File: config.mk
export PLATFORM = ihp-sg13g2
export DESIGN_NAME = fp_round_pipe
export DESIGN_NICKNAME = d
export VERILOG_FILES = /design/src/rtl/fp_round_pipe.sv
export SDC_FILE = /design/constraint.sdc
export NUM_CORES = 1
export LEC_CHECK = 0
export BUFFER_PORTS_ARGS = -buffer_cell sg13g2_buf_2
export CORE_ASPECT_RATIO = 2
export CORE_MARGIN = 20
export CORE_UTILIZATION = 50
export DETAILED_ROUTE_END_ITERATION = 16
export GPL_ROUTABILITY_DRIVEN = 0
export PLACE_DENSITY = 0.84
export SYNTH_ARGS = -nofsm -noshare
export SYNTH_HDL_FRONTEND = slang
export SYNTH_SLANG_ARGS = --single-unit
export TNS_END_PERCENT = 10
File: constraint.sdc
create_clock -name clk_i -period 1.8 [get_ports clk_i]
set_input_delay 0.18 -clock clk_i [delete_from_list [all_inputs] [get_ports clk_i]]
set_output_delay 0.18 -clock clk_i [all_outputs]
set_load 0.02 [all_outputs]
File: src/rtl/fp_round_pipe.sv
// fp_round_pipe: two-stage valid/ready rounding and packing stage for FP results.
// Stage 1 captures the beat and decides the increment; stage 2 applies it and selects the packed result.
package fp_round_pkg;
  typedef enum logic [1:0] {FP16, FP32, FP64} fp_format_e;

  typedef enum logic [2:0] {
    RNE = 3'b000,
    RTZ = 3'b001,
    RDN = 3'b010,
    RUP = 3'b011,
    RMM = 3'b100
  } roundmode_e;

  function automatic int fp_width(fp_format_e f);
    case (f)
      FP16:    return 16;
      FP64:    return 64;
      default: return 32;
    endcase
  endfunction

  function automatic int exp_bits(fp_format_e f);
    case (f)
      FP16:    return 5;
      FP64:    return 11;
      default: return 8;
    endcase
  endfunction

  function automatic int man_bits(fp_format_e f);
    case (f)
      FP16:    return 10;
      FP64:    return 52;
      default: return 23;
    endcase
  endfunction

  typedef struct packed {
    logic        sign;
    logic [7:0]  exp;
    logic [22:0] mant;
  } fp32_t;

  typedef struct packed {
    fp32_t       u_result;
    logic [1:0]  rs;
    logic        round_en;
    logic        invalid;
    logic [1:0]  exp_cout;
  } uround_res_fp32_t;
endpackage

module fp_round_pipe
  import fp_round_pkg::*;
#(
  parameter fp_format_e FP_FORMAT    = FP32,
  parameter type        uround_res_t = uround_res_fp32_t
) (
  input  logic                              clk_i,
  input  logic                              rst_ni,
  input  logic                              valid_i,
  output logic                              ready_o,
  input  uround_res_t                       urnd_result_i,
  input  roundmode_e                        rnd_i,
  output logic                              valid_o,
  input  logic                              ready_i,
  output logic [fp_width(FP_FORMAT)-1:0]    result_o,
  output logic [4:0]                        flags_o
);
  localparam int FP_WIDTH   = fp_width(FP_FORMAT);
  localparam int EXP_WIDTH  = exp_bits(FP_FORMAT);
  localparam int MANT_WIDTH = man_bits(FP_FORMAT);
  localparam int SUM_W      = EXP_WIDTH + MANT_WIDTH + 1;
  localparam logic [EXP_WIDTH-1:0] EXP_ONES = '1;
  localparam logic [EXP_WIDTH-1:0] EXP_MAXF = EXP_ONES - 1'b1;

  logic                  s1_valid, s2_valid, s1_advance, s2_advance;
  logic [FP_WIDTH-1:0]   s1_res;
  logic                  s1_round_en, s1_invalid, s1_inc, s1_inexact;
  logic [1:0]            s1_exp_cout;
  roundmode_e            s1_rnd;

  logic                  inc_d, r_bit, s_bit, lsb, in_sign;
  logic [SUM_W-1:0]      sum;
  logic [EXP_WIDTH-1:0]  rnd_exp, exp_in;
  logic                  sign, use_inf, away, of_hit;
  logic [FP_WIDTH-1:0]   res_d;
  logic [4:0]            flags_d;

  // ready_o looks through to ready_i so a full pipe still streams one beat per cycle
  assign s2_advance = ~s2_valid | ready_i;
  assign s1_advance = s1_valid & s2_advance;
  assign ready_o    = ~s1_valid | s1_advance;
  assign valid_o    = s2_valid;

  always_comb begin
    r_bit   = urnd_result_i.rs[1];
    s_bit   = urnd_result_i.rs[0];
    lsb     = urnd_result_i.u_result.mant[0];
    in_sign = urnd_result_i.u_result.sign;
    inc_d   = r_bit & (s_bit | lsb);
    case (rnd_i)
      RTZ:     inc_d = 1'b0;
      RDN:     inc_d = in_sign & (r_bit | s_bit);
      RUP:     inc_d = ~in_sign & (r_bit | s_bit);
      RMM:     inc_d = r_bit;
      default: inc_d = r_bit & (s_bit | lsb);
    endcase
  end

  always_ff @(posedge clk_i or negedge rst_ni) begin
    if (!rst_ni) begin
      s1_valid    <= 1'b0;
      s1_res      <= '0;
      s1_round_en <= 1'b0;
      s1_invalid  <= 1'b0;
      s1_exp_cout <= 2'b00;
      s1_rnd      <= RNE;
      s1_inc      <= 1'b0;
      s1_inexact  <= 1'b0;
    end else if (ready_o) begin
      s1_valid <= valid_i;
      if (valid_i) begin
        s1_res      <= urnd_result_i.u_result;
        s1_round_en <= urnd_result_i.round_en;
        s1_invalid  <= urnd_result_i.invalid;
        s1_exp_cout <= urnd_result_i.exp_cout;
        s1_rnd      <= rnd_i;
        s1_inc      <= inc_d;
        s1_inexact  <= |urnd_result_i.rs;
      end
    end
  end

  // An input already at exponent all-ones (inf) is left alone rather than flagged as overflow
  always_comb begin
    sign    = s1_res[FP_WIDTH-1];
    exp_in  = s1_res[FP_WIDTH-2 -: EXP_WIDTH];
    sum     = {1'b0, s1_res[FP_WIDTH-2:0]} + SUM_W'(s1_inc);
    rnd_exp = sum[SUM_W-2 -: EXP_WIDTH];
    case (s1_rnd)
      RTZ:     use_inf = 1'b0;
      RDN:     use_inf = sign;
      RUP:     use_inf = ~sign;
      default: use_inf = 1'b1;
    endcase
    case (s1_rnd)
      RDN:     away = sign;
      RUP:     away = ~sign;
      default: away = 1'b0;
    endcase
    of_hit  = (s1_exp_cout == 2'b01) | ((rnd_exp == EXP_ONES) & (exp_in != EXP_ONES));
    res_d   = {sign, sum[SUM_W-2:0]};
    flags_d = {3'b000, s1_inexact & (rnd_exp == '0), s1_inexact};
    if (s1_invalid) begin
      res_d   = {1'b0, EXP_ONES, 1'b1, {(MANT_WIDTH-1){1'b0}}};
      flags_d = 5'b10000;
    end else if (!s1_round_en) begin
      res_d   = s1_res;
      flags_d = 5'b00000;
    end else if (of_hit) begin
      res_d   = use_inf ? {sign, EXP_ONES, {MANT_WIDTH{1'b0}}}
                        : {sign, EXP_MAXF, {MANT_WIDTH{1'b1}}};
      flags_d = 5'b00101;
    end else if (s1_exp_cout[1]) begin
      res_d   = {sign, {(FP_WIDTH-2){1'b0}}, away};
      flags_d = 5'b00011;
    end
  end

  always_ff @(posedge clk_i or negedge rst_ni) begin
    if (!rst_ni) begin
      s2_valid <= 1'b0;
      result_o <= '0;
      flags_o  <= '0;
    end else if (s2_advance) begin
      s2_valid <= s1_valid;
      if (s1_valid) begin
        result_o <= res_d;
        flags_o  <= flags_d;
      end
    end
  end
endmodule

After elaboration in Yosys (flattened, before gate mapping). Cells that the tools add are included.

Register bits: 80. Output and inout bits: 39. Input port bits: 45.

Bitwise gates (word level): 15. Multiplexer cells: 12. $add $sub $neg: 1. Reduce and logical (&&, ||, !) cells: 4. Equality and inequality tests: 10.

Operator list (count): 2-to-1 mux 31 bit (3); 2-to-1 mux 32 bit (1); adder 31 x 1 -> 31 bit (1); 2-to-1 mux 24 bit (1); == test 3 x 2 -> 1 bit (second input constant) (4); == test 8 bit (second input constant) (1); logical NOT 8 bit (1); != test 8 bit (second input constant) (1); bitwise AND 1 bit (6); == test 3 x 1 -> 1 bit (second input constant) (2); 2-to-1 mux 3 bit (2); 2-to-1 mux 5 bit (1); bitwise OR 1 bit (5); inverter 1 bit (4); one-hot mux 1 bit (4 select lines) (1); AND reduction 2 bit (2); == test 3 bit (second input constant) (1); one-hot mux 1 bit (3 select lines) (1); == test 2 x 1 -> 1 bit (second input constant) (1); 2-to-1 mux 2 bit (1); one-hot mux 1 bit (2 select lines) (1); OR reduction 2 bit (1).

Longest topological paths before layout. Gate-level depths: netlist (run 1).

Word-level depth: 7. Depth in mapped cells: 10.

Worst setup path before layout (run 1). No wires, ideal clock.

Path kind: reg-to-reg. Start: register s1_res[3]. End: register result_o[12]. Setup slack: 383 ps. Stages on the path, launching flop included: 11. Required time: 1683 ps. Path buffers: 4. Clock period less this slack: 1417 ps. Library setup time: 117 ps. Data arrival time: 1300 ps. Path through: dfrbpq_1 buf_4 nand4_1 or4_1 buf_2 nor2_1 a221oi_1 buf_4 buf_8 a221oi_1 a21o_1.

Cells in the longest elaborated chain, start to end: 7. Elaborated cells between the ends (all ways): 8. Those cells by class: add/sub (1); eq/ne (1); mux (4); bitwise (2).

Ends and longest elaborated chain: start, declared (RTL line 78) `logic [FP_WIDTH-1:0] s1_res;`; start signal, assigned (RTL line 124) `s1_res <= urnd_result_i.u_result;`; adder 31 x 1 -> 31 bit (*) (RTL line 139) `sum = {1'b0, s1_res[FP_WIDTH-2:0]} + SUM_W'(s1_inc);`; == test 8 bit (RTL line 152) `of_hit = (s1_exp_cout == 2'b01) | ((rnd_exp == EXP_ONES) & (exp_in != EXP_ONES));`; bitwise AND 1 bit (RTL line 152); bitwise OR 1 bit (RTL line 152); 2-to-1 mux 31 bit (*) (RTL line 161) `end else if (of_hit) begin`; 2-to-1 mux 31 bit (*) (RTL line 158) `end else if (!s1_round_en) begin`; 2-to-1 mux 32 bit (*) (RTL line 155) `if (s1_invalid) begin`; end signal, assigned (RTL line 179) `result_o <= res_d;`; end, declared (RTL line 67) `output logic [fp_width(FP_FORMAT)-1:0] result_o,`.

Mark *: on every way between the ends. The rest lies on a longest branch, timed or not. A chain may end at the register's enable or synchronous reset.

Final worst setup path (run 1).
Start: register s1_res[5]. End: register result_o[1].

Cells in the longest elaborated chain, start to end: 7.

Ends and longest elaborated chain (RTL line): adder 31 x 1 -> 31 bit (139); == test 8 bit (152); bitwise AND 1 bit (152); bitwise OR 1 bit (152); 2-to-1 mux 31 bit (161); 2-to-1 mux 31 bit (158); 2-to-1 mux 32 bit (155).

Every way passes these cells.

==> results of run 1 <==
-- critical path: stages, from the launching register on --
cell      delay, ps
dfrbpq_1        260
nand4_1         150
buf_2           120
or4_1           280
nor2_1           80
a221oi_1        110
buf_2           140
buf_1           100
a221oi_1        200
a21o_1          130
-- metrics by stage --
stage / cell area (um2) / utilization (%) / std cells / worst slack [ps] / total power (uW)
global route: 9526 / 61.69 / 580 / 52.24 / 5915
CTS: 9493 / 61.48 / 576 / 110.0 / 5734
detailed placement: 8738 / 56.59 / 558 / 134.0 / 3859
floorplan: 7927 / - / 464 / 383.0 / 3476
finish: 9526 / 61.69 / 580 / 115.6 / 5721
global placement: 8738 / 56.59 / 558 / 214.6 / 3824
-- per-layer routing --
layer | wire length [um] | vias to the layer above | track usage [%]
Metal1 | - | 1936 | -
Metal4 | 1395 | 5 | 0.5635
Metal2 | 10490 | 1867 | 26.60
Metal5 | 27 | - | 0
Metal3 | 6096 | 214 | 10.55
-- logic make-up (layout without fill, tap and decap cells) --
family | after synthesis | in the layout | share of synthesized area (%)
AND/OR/NAND/NOR | 167 | 167 | 19.50
AO/OA/AOI/OAI | 96 | 96 | 12.83
flip-flops | 79 | 79 | 48.82
buffers and inverters | 59 | 175 | 5.585
multiplexers | 39 | 39 | 8.950
XOR/XNOR | 23 | 23 | 4.212
other | 1 | 1 | 0.09156
-- registers in the layout, indices dropped and copies added, names as in the netlist --
register / flops
result_o: 32
s1_rnd: 3
valid_o: 1
s1_exp_cout: 2
s1_valid: 1
s1_inc: 1
s1_inexact: 1
s1_invalid: 1
flags_o: 4
s1_res: 32
s1_round_en: 1
-- final timing paths --
kind                                       endpoint  slack, ps  cells past startpoint
setup / recovery            result_o[1]$_DFFE_PN0P_        120                      9
hold / removal                 s1_valid$_DFFE_PN0P_         50                      2
setup reg to reg            result_o[1]$_DFFE_PN0P_        120                      9
hold reg to reg            result_o[31]$_DFFE_PN0P_        280                      2
max in group asynchronous    s1_res[28]$_DFFE_PN0P_       1080                      4
min in group asynchronous    s1_res[23]$_DFFE_PN0P_        110                      1
-- cell usage in the layout (no fill, tap or decap), drive strengths merged, types with 2 or more instances in the layout --
| master | count |
|---|---|
| a21o | 17 |
| a21oi | 16 |
| a221oi | 11 |
| a22oi | 14 |
| and2 | 9 |
| and3 | 5 |
| and4 | 4 |
| buf | 156 |
| dfrbpq | 79 |
| inv | 19 |
| mux2 | 39 |
| nand2 | 54 |
| nand2b | 9 |
| nand3 | 14 |
| nand4 | 15 |
| nor2 | 19 |
| nor2b | 5 |
| nor3 | 12 |
| nor4 | 7 |
| o21ai | 38 |
| or2 | 6 |
| or3 | 2 |
| or4 | 5 |
| xnor2 | 17 |
| xor2 | 6 |
-- layout make-up --
class	count	area (um2)	area share, %
clock buffer	17	749.3	7.867
clock inverter	1	5.443	0.05714
inverter	18	97.98	1.029
timing repair buffer	139	1188	12.48
sequential	79	3870	40.63
multi-input combinational	325	3607	37.87
tie	1	7.258	0.07619
-- timing repair --
item                                    CTS  global route
gates resized for setup                   0             0
setup buffers                             0             4
endpoints found under the setup margin    0             1
-- power breakdown --
group	internal (uW)	switching, uW
combinational	398	523
clock	1330	534
sequential	2750	185
total	4480	1240
==> run_results.csv, run 1 <==
group,metric,value,unit
route,total_routed_length,18010,um
power,p_per_area,600.6,nW/um2
yosys,syn_inst_count,464,
yosys,syn-cell-area,7927,um2
yosys,syn_area_per_cell,17.08,um2
cts,clock_tree_from_tritoncts,"built",
sta,period_share,93.58,%
run,maxCapViolCount,0,
critical_path,cp_data_arrival_time,1860,ps
run_status,outcome,"complete, but fails checks",
worst_hold_path,min_path_type,"in2reg",
die,fp-row-count,46,
die,die_area,28140,um2
cts,clk_root_buffer_cell,"buf_8",
sta,maxClockFrequency,0.5937,GHz
critical_path,critical_path.max_fanout,6,
die,core-area,15440,um2
global_routing,largest_net_degree_at_the_start_of_global_routing,17,
global_routing,globalRouteTotalUtil,9.028,%
yosys,synthesis_warnings,1,
route,drt.antenna.violating_nets,0,
sta,number_of_failing_hold_endpoints_at_the_final_stage,0,
power,power.leakage,0.4380,uW
critical_path,worstSetupStartpoint,"s1_res[5]$_DFFE_PN0P_",
sta,grt_setup_unrepaired,"no",
placed_design,portBuffers,82,
global_routing,number_of_antenna_violations_at_the_first_check_in_global_routing,0,
critical_path,setup.worst_path.start_class,"register",
yosys,number_of_flip_flops_and_latches_in_the_synthesized_netlist,79,
run_status,failing_checks,"max-fanout violations",
route,drc,0,
cts,cts-hold-fix-buffers,0,
placed_design,dpl.hpwl,14610,um
layout,filler_cell_count,781,
layout,flow.area_growth_from_synthesis,20.16,%
die,n_tap_cell,0,
yosys,postSynthNetCount,509,
sta,timing.max_slew.rel_slack,84.89,%
yosys,ys_top_cells_by_area,"dfrbpq_1 (49%), mux2_1 (8.7%), nand2_1 (4.9%), o21ai_1 (4.3%), xnor2_1 (3.1%)",
critical_path,critical_path.endpoint_type,"register",
yosys,synth_top_flop_cell,"dfrbpq_1",
yosys,yosys.cell_count.top_type,"dfrbpq_1",
sta,fin_setup_tns,0,ps
cts,cts_made_buffers,17,
die,initial_utilization,51.34,%
global_routing,grt_pass1_vias,3798,
layout,fraction_of_layout_cells_with_a_size_suffix_above_1,20.00,%
critical_path,worst-endpoint-required,1980,ps
cts,clk_pin_slew,30,ps
cts,cts_sinks,79,
cts,clk_latency,300,ps
sta,final-max-slew-violation-count,0,
yosys,post-synth-top-area-cell,"dfrbpq_1",
power,ir_drop,4.938,mV
sta,min_period,1684,ps
route,vias_per_std_cell,6.934,
global_routing,residual_overflow_from_global_routing,0,
cts,cts-root-to-sink-buffers,2,
route,detail_route.first_pass.iterations,4,
route,vias,4022,
yosys,synth_sequential_area_ratio,48.82,%
sta,finalSetupViolations,0,
global_routing,global_route_wire_length_before_repair,27400,um
cts,cts.htree.levels,4,
yosys,yosys.area.top_type_share,48.82,%
sta,fin_worst_skew,8.880,ps
die,die_width,129.0,um
sta,max_slew.worst_pin.slew,379.0,ps
die,number_of_top_level_design_ports,84,
sta,hold_slack,53.81,ps
route,drt-wirelength-per-cell,31.05,um
yosys,synth.distinct_cells,36,
critical_path,r2r_start,"s1_res[5]$_DFFE_PN0P_",
sta,fanout_violations,1,
yosys,synthTopCellsByCount,"dfrbpq_1 (79), nand2_1 (53), mux2_1 (38), o21ai_1 (38), buf_1 (32)",
route,number_of_drc_markers_in_iteration_0,314,
layout,design.final.nets,626,
worst_hold_path,hp-start,"valid_i",
die,dieHeight,218.1,um
critical_path,crit_type,"reg2reg",
layout,antenna_cells_inserted,0,
Power figures use the tool's default switching activity.
==> inputs of run 2 (changes only) <==
--- a/config.mk
+++ b/config.mk
@@ -11,7 +11,7 @@
 export CORE_UTILIZATION = 50
 export DETAILED_ROUTE_END_ITERATION = 16
 export GPL_ROUTABILITY_DRIVEN = 0
-export PLACE_DENSITY = 0.84
+export PLACE_DENSITY = 0.77
 export SYNTH_ARGS = -nofsm -noshare
 export SYNTH_HDL_FRONTEND = slang
 export SYNTH_SLANG_ARGS = --single-unit
==> run 2 against run 1 <==
The run still ends with max-fanout violations unresolved; combinational power down 0.4%; fmax up 1.0%; critical path type unchanged; count of clock-buffer cells in the layout unchanged; highest routed layer is now Metal4.
==> run_results.csv, run 2 (same netlist as run 1, synthesis figures left out) <==
group,metric,value,unit
critical_path,cpMaxStageDelayCell,"or4_1",
cts,cts-root-to-sink-buffers,2,
cts,cts_sinks,79,
cts,post_cts.resized_instances,0,
critical_path,critical_path.endpoint_type,"register",
critical_path,critical_path.max_fanout,8,
cts,cts_post_setup_buffers_inserted,0,
critical_path,setup.worst_path.start_class,"register",
sta,number_of_failing_hold_endpoints_at_the_final_stage,0,
cts,cts-hold-fix-buffers,0,
global_routing,number_of_antenna_violations_at_the_first_check_in_global_routing,0,
route,drc,0,
route,detail_route.first_pass.iterations,4,
critical_path,worst-endpoint-required,1960,ps
critical_path,cp_data_arrival_time,1830,ps
placed_design,dpl.hpwl,14710,um
sta,timing.max_slew.rel_slack,86.50,%
sta,max_slew.worst_pin.slew,338.4,ps
placed_design,portBuffers,82,
die,die_width,129.0,um
layout,design.final.nets,627,
sta,fanout_violations,1,
die,number_of_top_level_design_ports,84,
die,n_tap_cell,0,
route,vias,4018,
cts,cts.htree.levels,4,
die,initial_utilization,51.34,%
global_routing,grt_pass1_vias,3896,
run_status,failing_checks,"max-fanout violations",
sta,min_period,1667,ps
route,drt.antenna.violating_nets,0,
route,total_routed_length,18080,um
layout,flow.area_growth_from_synthesis,20.07,%
sta,final-max-slew-violation-count,0,
placed_design,cell_area_after_placement,8764,um2
global_routing,largest_net_degree_at_the_start_of_global_routing,17,
die,core-area,15440,um2
cts,clk_root_buffer_cell,"buf_8",
critical_path,critical-path-max-stage-delay,320,ps
power,power.leakage,0.4293,uW
sta,finalSetupViolations,0,
power,ir_drop,8.772,mV
die,dieHeight,218.1,um
worst_hold_path,min_path_type,"in2reg",
global_routing,residual_overflow_from_global_routing,0,
sta,grt_setup_unrepaired,"no",
run,maxCapViolCount,0,
sta,fin_setup_tns,0,ps
layout,antenna_cells_inserted,0,
power,p_per_area,601.5,nW/um2
layout,most-common-layout-cells,"buf_2 (87), dfrbpq_1 (79), nand2_1 (53)",
sta,fin_worst_skew,7.816,ps
sta,maxClockFrequency,0.5997,GHz
global_routing,globalRouteTotalUtil,9.100,%
route,drt-wirelength-per-cell,31.12,um
route,vias_per_std_cell,6.916,
route,number_of_drc_markers_in_iteration_0,294,
global_routing,global_route_wire_length_before_repair,27710,um
die,fp-row-count,46,
run_status,outcome,"complete, but fails checks",
cts,clk_latency,300,ps
cts,clk_pin_slew,30,ps
die,die_area,28140,um2
sta,period_share,92.63,%
layout,fraction_of_layout_cells_with_a_size_suffix_above_1,19.45,%
cts,clock_tree_from_tritoncts,"built",
layout,layout.cells.most_common,"buf_2",
layout,reg.largest.list,"result_o x32, s1_res x32, flags_o x4",
cts,cts_made_buffers,17,
layout,post_route_design_area,9518,um2
power,power,5725,uW
critical_path,crit_chain,"nand4_1, or4_1, nor2_1, a221oi_1, buf_1, buf_2, nand2b_1, a22oi_1",
critical_path,crit_type,"reg2reg",
[run 2: changes by cell type in the layout (fill, tap and decap cells not counted), sizes merged]
| cell | change |
|---|---|
| buf | +1 |
[run 2: worst paths after layout]
path	from	end	slack [ps]	cells past startpoint
setup / recovery	s1_inc$_DFFE_PN0P_	result_o[16]$_DFFE_PN0P_	130	8
hold / removal	valid_i	s1_valid$_DFFE_PN0P_	60	2
setup reg to reg	s1_inc$_DFFE_PN0P_	result_o[16]$_DFFE_PN0P_	130	8
hold reg to reg	result_o[31]$_DFFE_PN0P_	result_o[31]$_DFFE_PN0P_	280	2
max in group asynchronous	rst_ni	s1_rnd[2]$_DFFE_PN0P_	1100	3
min in group asynchronous	rst_ni	result_o[29]$_DFFE_PN0P_	290	2
[run 2: metrics by stage]
step / hold WS (ps) / instances / worst slack [ps] / util [%]
4_1_cts: 36.65 / 581 / 157.8 / 61.65
3_3_place_gp: 272.1 / 563 / 181.2 / 56.76
3_5_place_dp: 275.9 / 563 / 181.7 / 56.76
6_report: 55.17 / 581 / 132.6 / 61.65
2_1_floorplan: 262.5 / 464 / 383.0 / -
5_1_grt: 38.61 / 581 / 31.07 / 61.65
[run 2: power by group]
| part | switching, uW | internal [uW] | total, uW |
|---|---|---|---|
| Combinational | 523 | 394 | 917 |
| Sequential | 175 | 2750 | 2930 |
| Clock | 552 | 1330 | 1880 |
[run 2: critical path: cells and delay by family, from the launching register on]
family	cells	cell delay (ps)
compound gates	2	190
buf+inv	2	340
flops	1	240
simple gates	4	770
[run 2: layout make-up]
class                           count  area, um2
Timing Repair Buffer              140       1181
Sequential cell                    79       3870
Multi-Input combinational cell    325       3607
Inverter                           18      97.98
Tie cell                            1      7.258
Fill cell                         817       5922
Clock buffer                       17      749.3
Clock inverter                      1      5.443
[run 2: layer usage]
layer | routed length (um) | up-vias | part of all wire [%] | GRT usage, %
Metal5 | 0 | - | 0 | 0
Metal4 | 1463 | 0 | 8.1 | 0.7567
Metal3 | 6633 | 221 | 37 | 11.56
Metal2 | 9983 | 1860 | 55 | 25.47
Metal1 | - | 1937 | - | -
==> inputs of run 3 (changes only) <==
--- a/config.mk
+++ b/config.mk
@@ -11,6 +11,7 @@
 export CORE_UTILIZATION = 50
 export DETAILED_ROUTE_END_ITERATION = 16
 export GPL_ROUTABILITY_DRIVEN = 0
+export HOLD_SLACK_MARGIN = 0.15
 export PLACE_DENSITY = 0.77
 export SYNTH_ARGS = -nofsm -noshare
 export SYNTH_HDL_FRONTEND = slang
==> constraint.sdc (replaced) <==
create_clock -name clk_i -period 2.17 [get_ports clk_i]
set_input_delay 0.217 -clock clk_i [delete_from_list [all_inputs] [get_ports clk_i]]
set_output_delay 0.217 -clock clk_i [all_outputs]
set_load 0.02 [all_outputs]
==> run 3 against run 2 <==
The flow still finishes with violations (max-fanout violations); non-clock buffer count grew 24; critical path depth shrank 1; global-route usage grew 0.065 points; flip-flop and latch count is the same; count of clock-buffer cells in the layout is the same; core utilization grew 3.7 points; sequential power shrank 17%; wire length grew 1.6%; register-to-register slack gained 150 ps; cell count grew 4.1%; largest power group unchanged.
==> run_results.csv, run 3 (same netlist as run 1, synthesis figures left out) <==
group,metric,value,unit
run_status,outcome,"complete, but fails checks",
run_status,failing_checks,"max-fanout violations",
cts,cts_sinks,79,
critical_path,cp_data_arrival_time,2050,ps
sta,maxClockFrequency,0.5285,GHz
critical_path,worstRegToRegCells,7,
layout,multi_input_combinational_cell_area,3607,um2
global_routing,grt_pass1_vias,4024,
sta,max_slew.worst_pin.slew,441.0,ps
die,core-area,15440,um2
critical_path,worst-endpoint-required,2320,ps
route,drc,0,
critical_path,worstSetupPathDepth,7,
critical_path,critical_path.max_fanout,8,
placed_design,portBuffers,82,
die,number_of_top_level_design_ports,84,
layout,layout.cells.most_common,"buf_2",
global_routing,residual_overflow_from_global_routing,0,
sta,min_period,1892,ps
route,vias_per_std_cell,6.732,
critical_path,crit_path_end,"result_o[17]$_DFFE_PN0P_",
cts,clk_latency,300,ps
route,total_routed_length,18370,um
layout,flow.area_growth_from_synthesis,27.24,%
critical_path,r2r_start,"s1_res[0]$_DFFE_PN0P_",
sta,timing.max_slew.rel_slack,82.41,%
global_routing,number_of_antenna_violations_at_the_first_check_in_global_routing,0,
sta,fin_worst_skew,5.170,ps
placed_design,dpl.hpwl,14090,um
sta,fin_setup_tns,0,ps
layout,filler_cell_count,728,
placed_design,cell_area_after_placement,8646,um2
die,dieHeight,218.1,um
placed_design,placement.setup.worst_slack,376.4,ps
power,ir_drop,5.189,mV
cts,clock_tree_from_tritoncts,"built",
placed_design,placedCellCount,545,
sta,grt_setup_unrepaired,"no",
critical_path,critical-path-max-stage-delay,350,ps
die,initial_utilization,51.34,%
die,die_area,28140,um2
critical_path,worst_r2r_endpoint,"result_o[17]$_DFFE_PN0P_",
cts,clk_root_buffer_cell,"buf_8",
die,die_width,129.0,um
layout,antenna_cells_inserted,0,
layout,design.final.nets,651,
sta,period_share,87.20,%
sta,setup_slack,277.7,ps
sta,number_of_failing_hold_endpoints_at_the_final_stage,0,
route,vias,4073,
cts,post_cts.resized_instances,0,
critical_path,critical_path.endpoint_type,"register",
sta,finalSetupViolations,0,
die,n_tap_cell,0,
layout,reg.largest.list,"result_o x32, s1_res x32, flags_o x4",
critical_path,crit_chain,"nand4_1, or4_1, nor2_1, a221oi_1, buf_1, nand2b_1, o21ai_1",
cts,cts.htree.levels,4,
layout,fraction_of_layout_cells_with_a_size_suffix_above_1,18.51,%
critical_path,crit_buf_inv,1,
power,p_per_area,474.9,nW/um2
sta,final-max-slew-violation-count,0,
worst_hold_path,min_path_type,"in2reg",
global_routing,globalRouteTotalUtil,9.166,%
cts,cts_made_buffers,17,
power,power.leakage,0.4188,uW
route,detail_route.first_pass.iterations,4,
critical_path,cpMaxStageDelayCell,"or4_1",
layout,post_route_design_area,10090,um2
critical_path,setup.worst_path.start_class,"register",
critical_path,reg2reg_slack,280,ps
critical_path,worstSetupStartpoint,"s1_res[0]$_DFFE_PN0P_",
sta,fanout_violations,1,
route,drt.antenna.violating_nets,0,
layout,final-seq-area,3870,um2
route,number_of_drc_markers_in_iteration_0,302,
global_routing,largest_net_degree_at_the_start_of_global_routing,17,
global_routing,global_route_wire_length_before_repair,28290,um
layout,fin_cells,605,
layout,most-common-layout-cells,"buf_2 (85), dfrbpq_1 (79), nand2_1 (53)",
critical_path,cp_top_family,"simple AND/OR/NAND/NOR gates",
die,fp-row-count,46,
cts,clk_pin_slew,30,ps
route,drt-wirelength-per-cell,30.37,um
run,maxCapViolCount,0,
cts,cts-root-to-sink-buffers,2,
critical_path,crit_type,"reg2reg",
[run 3: cell count changes in the layout (fill, tap and decap cells not counted), sizes merged]
cell,delta
dlygate4sd3,+42
buf,-18
[run 3: cell type report]
class,instances,area share [%]
inverter,18,0.9714
multi-input combinational,325,35.76
tie,1,0.07196
clock inverter,1,0.05397
timing repair buffer,164,17.34
sequential,79,38.37
clock buffer,17,7.429
[run 3: power breakdown]
part | internal [uW] | total (uW) | switching [uW]
clock | 1100 | 1570 | 462
sequential | 2280 | 2440 | 164
combinational | 359 | 780 | 421
[run 3: worst register-to-register path, stage by stage, from the launching register on]
cell,delay (ps)
dfrbpq_1,250
nand4_1,320
or4_1,350
nor2_1,80
a221oi_1,200
buf_1,230
nand2b_1,170
o21ai_1,140
[run 3: routing by layer]
layer   wire [um]  vias to the layer above  track usage (%)
Metal5          7                        -                0
Metal4       1205                        2           0.9982
Metal3       6609                      176            11.56
Metal2      10550                     1920            25.52
Metal1          -                     1975                -
[run 3: repair_timing]
| item | CTS | global route |
|---|---|---|
| setup buffers | 0 | 0 |
| hold buffers | 42 | 0 |
| endpoints found under the hold margin | 45 | 0 |
[run 3: worst min-delay path by stage]
stage                              from                       end  slack, ps  cells after the start
6_report               urnd_result_i[5]        s1_inc$_DFFE_PN0P_        160                      3
5_1_grt                urnd_result_i[5]        s1_inc$_DFFE_PN0P_        150                      3
4_1_cts                urnd_result_i[5]        s1_inc$_DFFE_PN0P_        150                      3
3_5_place_dp   result_o[14]$_DFFE_PN0P_  result_o[14]$_DFFE_PN0P_        280                      2
3_3_place_gp     flags_o[4]$_DFFE_PN0P_    flags_o[4]$_DFFE_PN0P_        270                      2
2_1_floorplan    s1_inexact$_DFFE_PN0P_    s1_inexact$_DFFE_PN0P_        260                      2
[run 3: through the flow]
| stage | utilization [%] | total power (uW) | hold slack [ps] |
|---|---|---|---|
| 3_5_place_dp | 55.99 | 3181 | 279.4 |
| 3_3_place_gp | 55.99 | 3153 | 271.3 |
| 6_report | 65.32 | 4790 | 163.1 |
| 2_1_floorplan | - | 2883 | 262.5 |
| 5_1_grt | 65.32 | 4951 | 151.2 |
| 4_1_cts | 65.32 | 4797 | 151.9 |
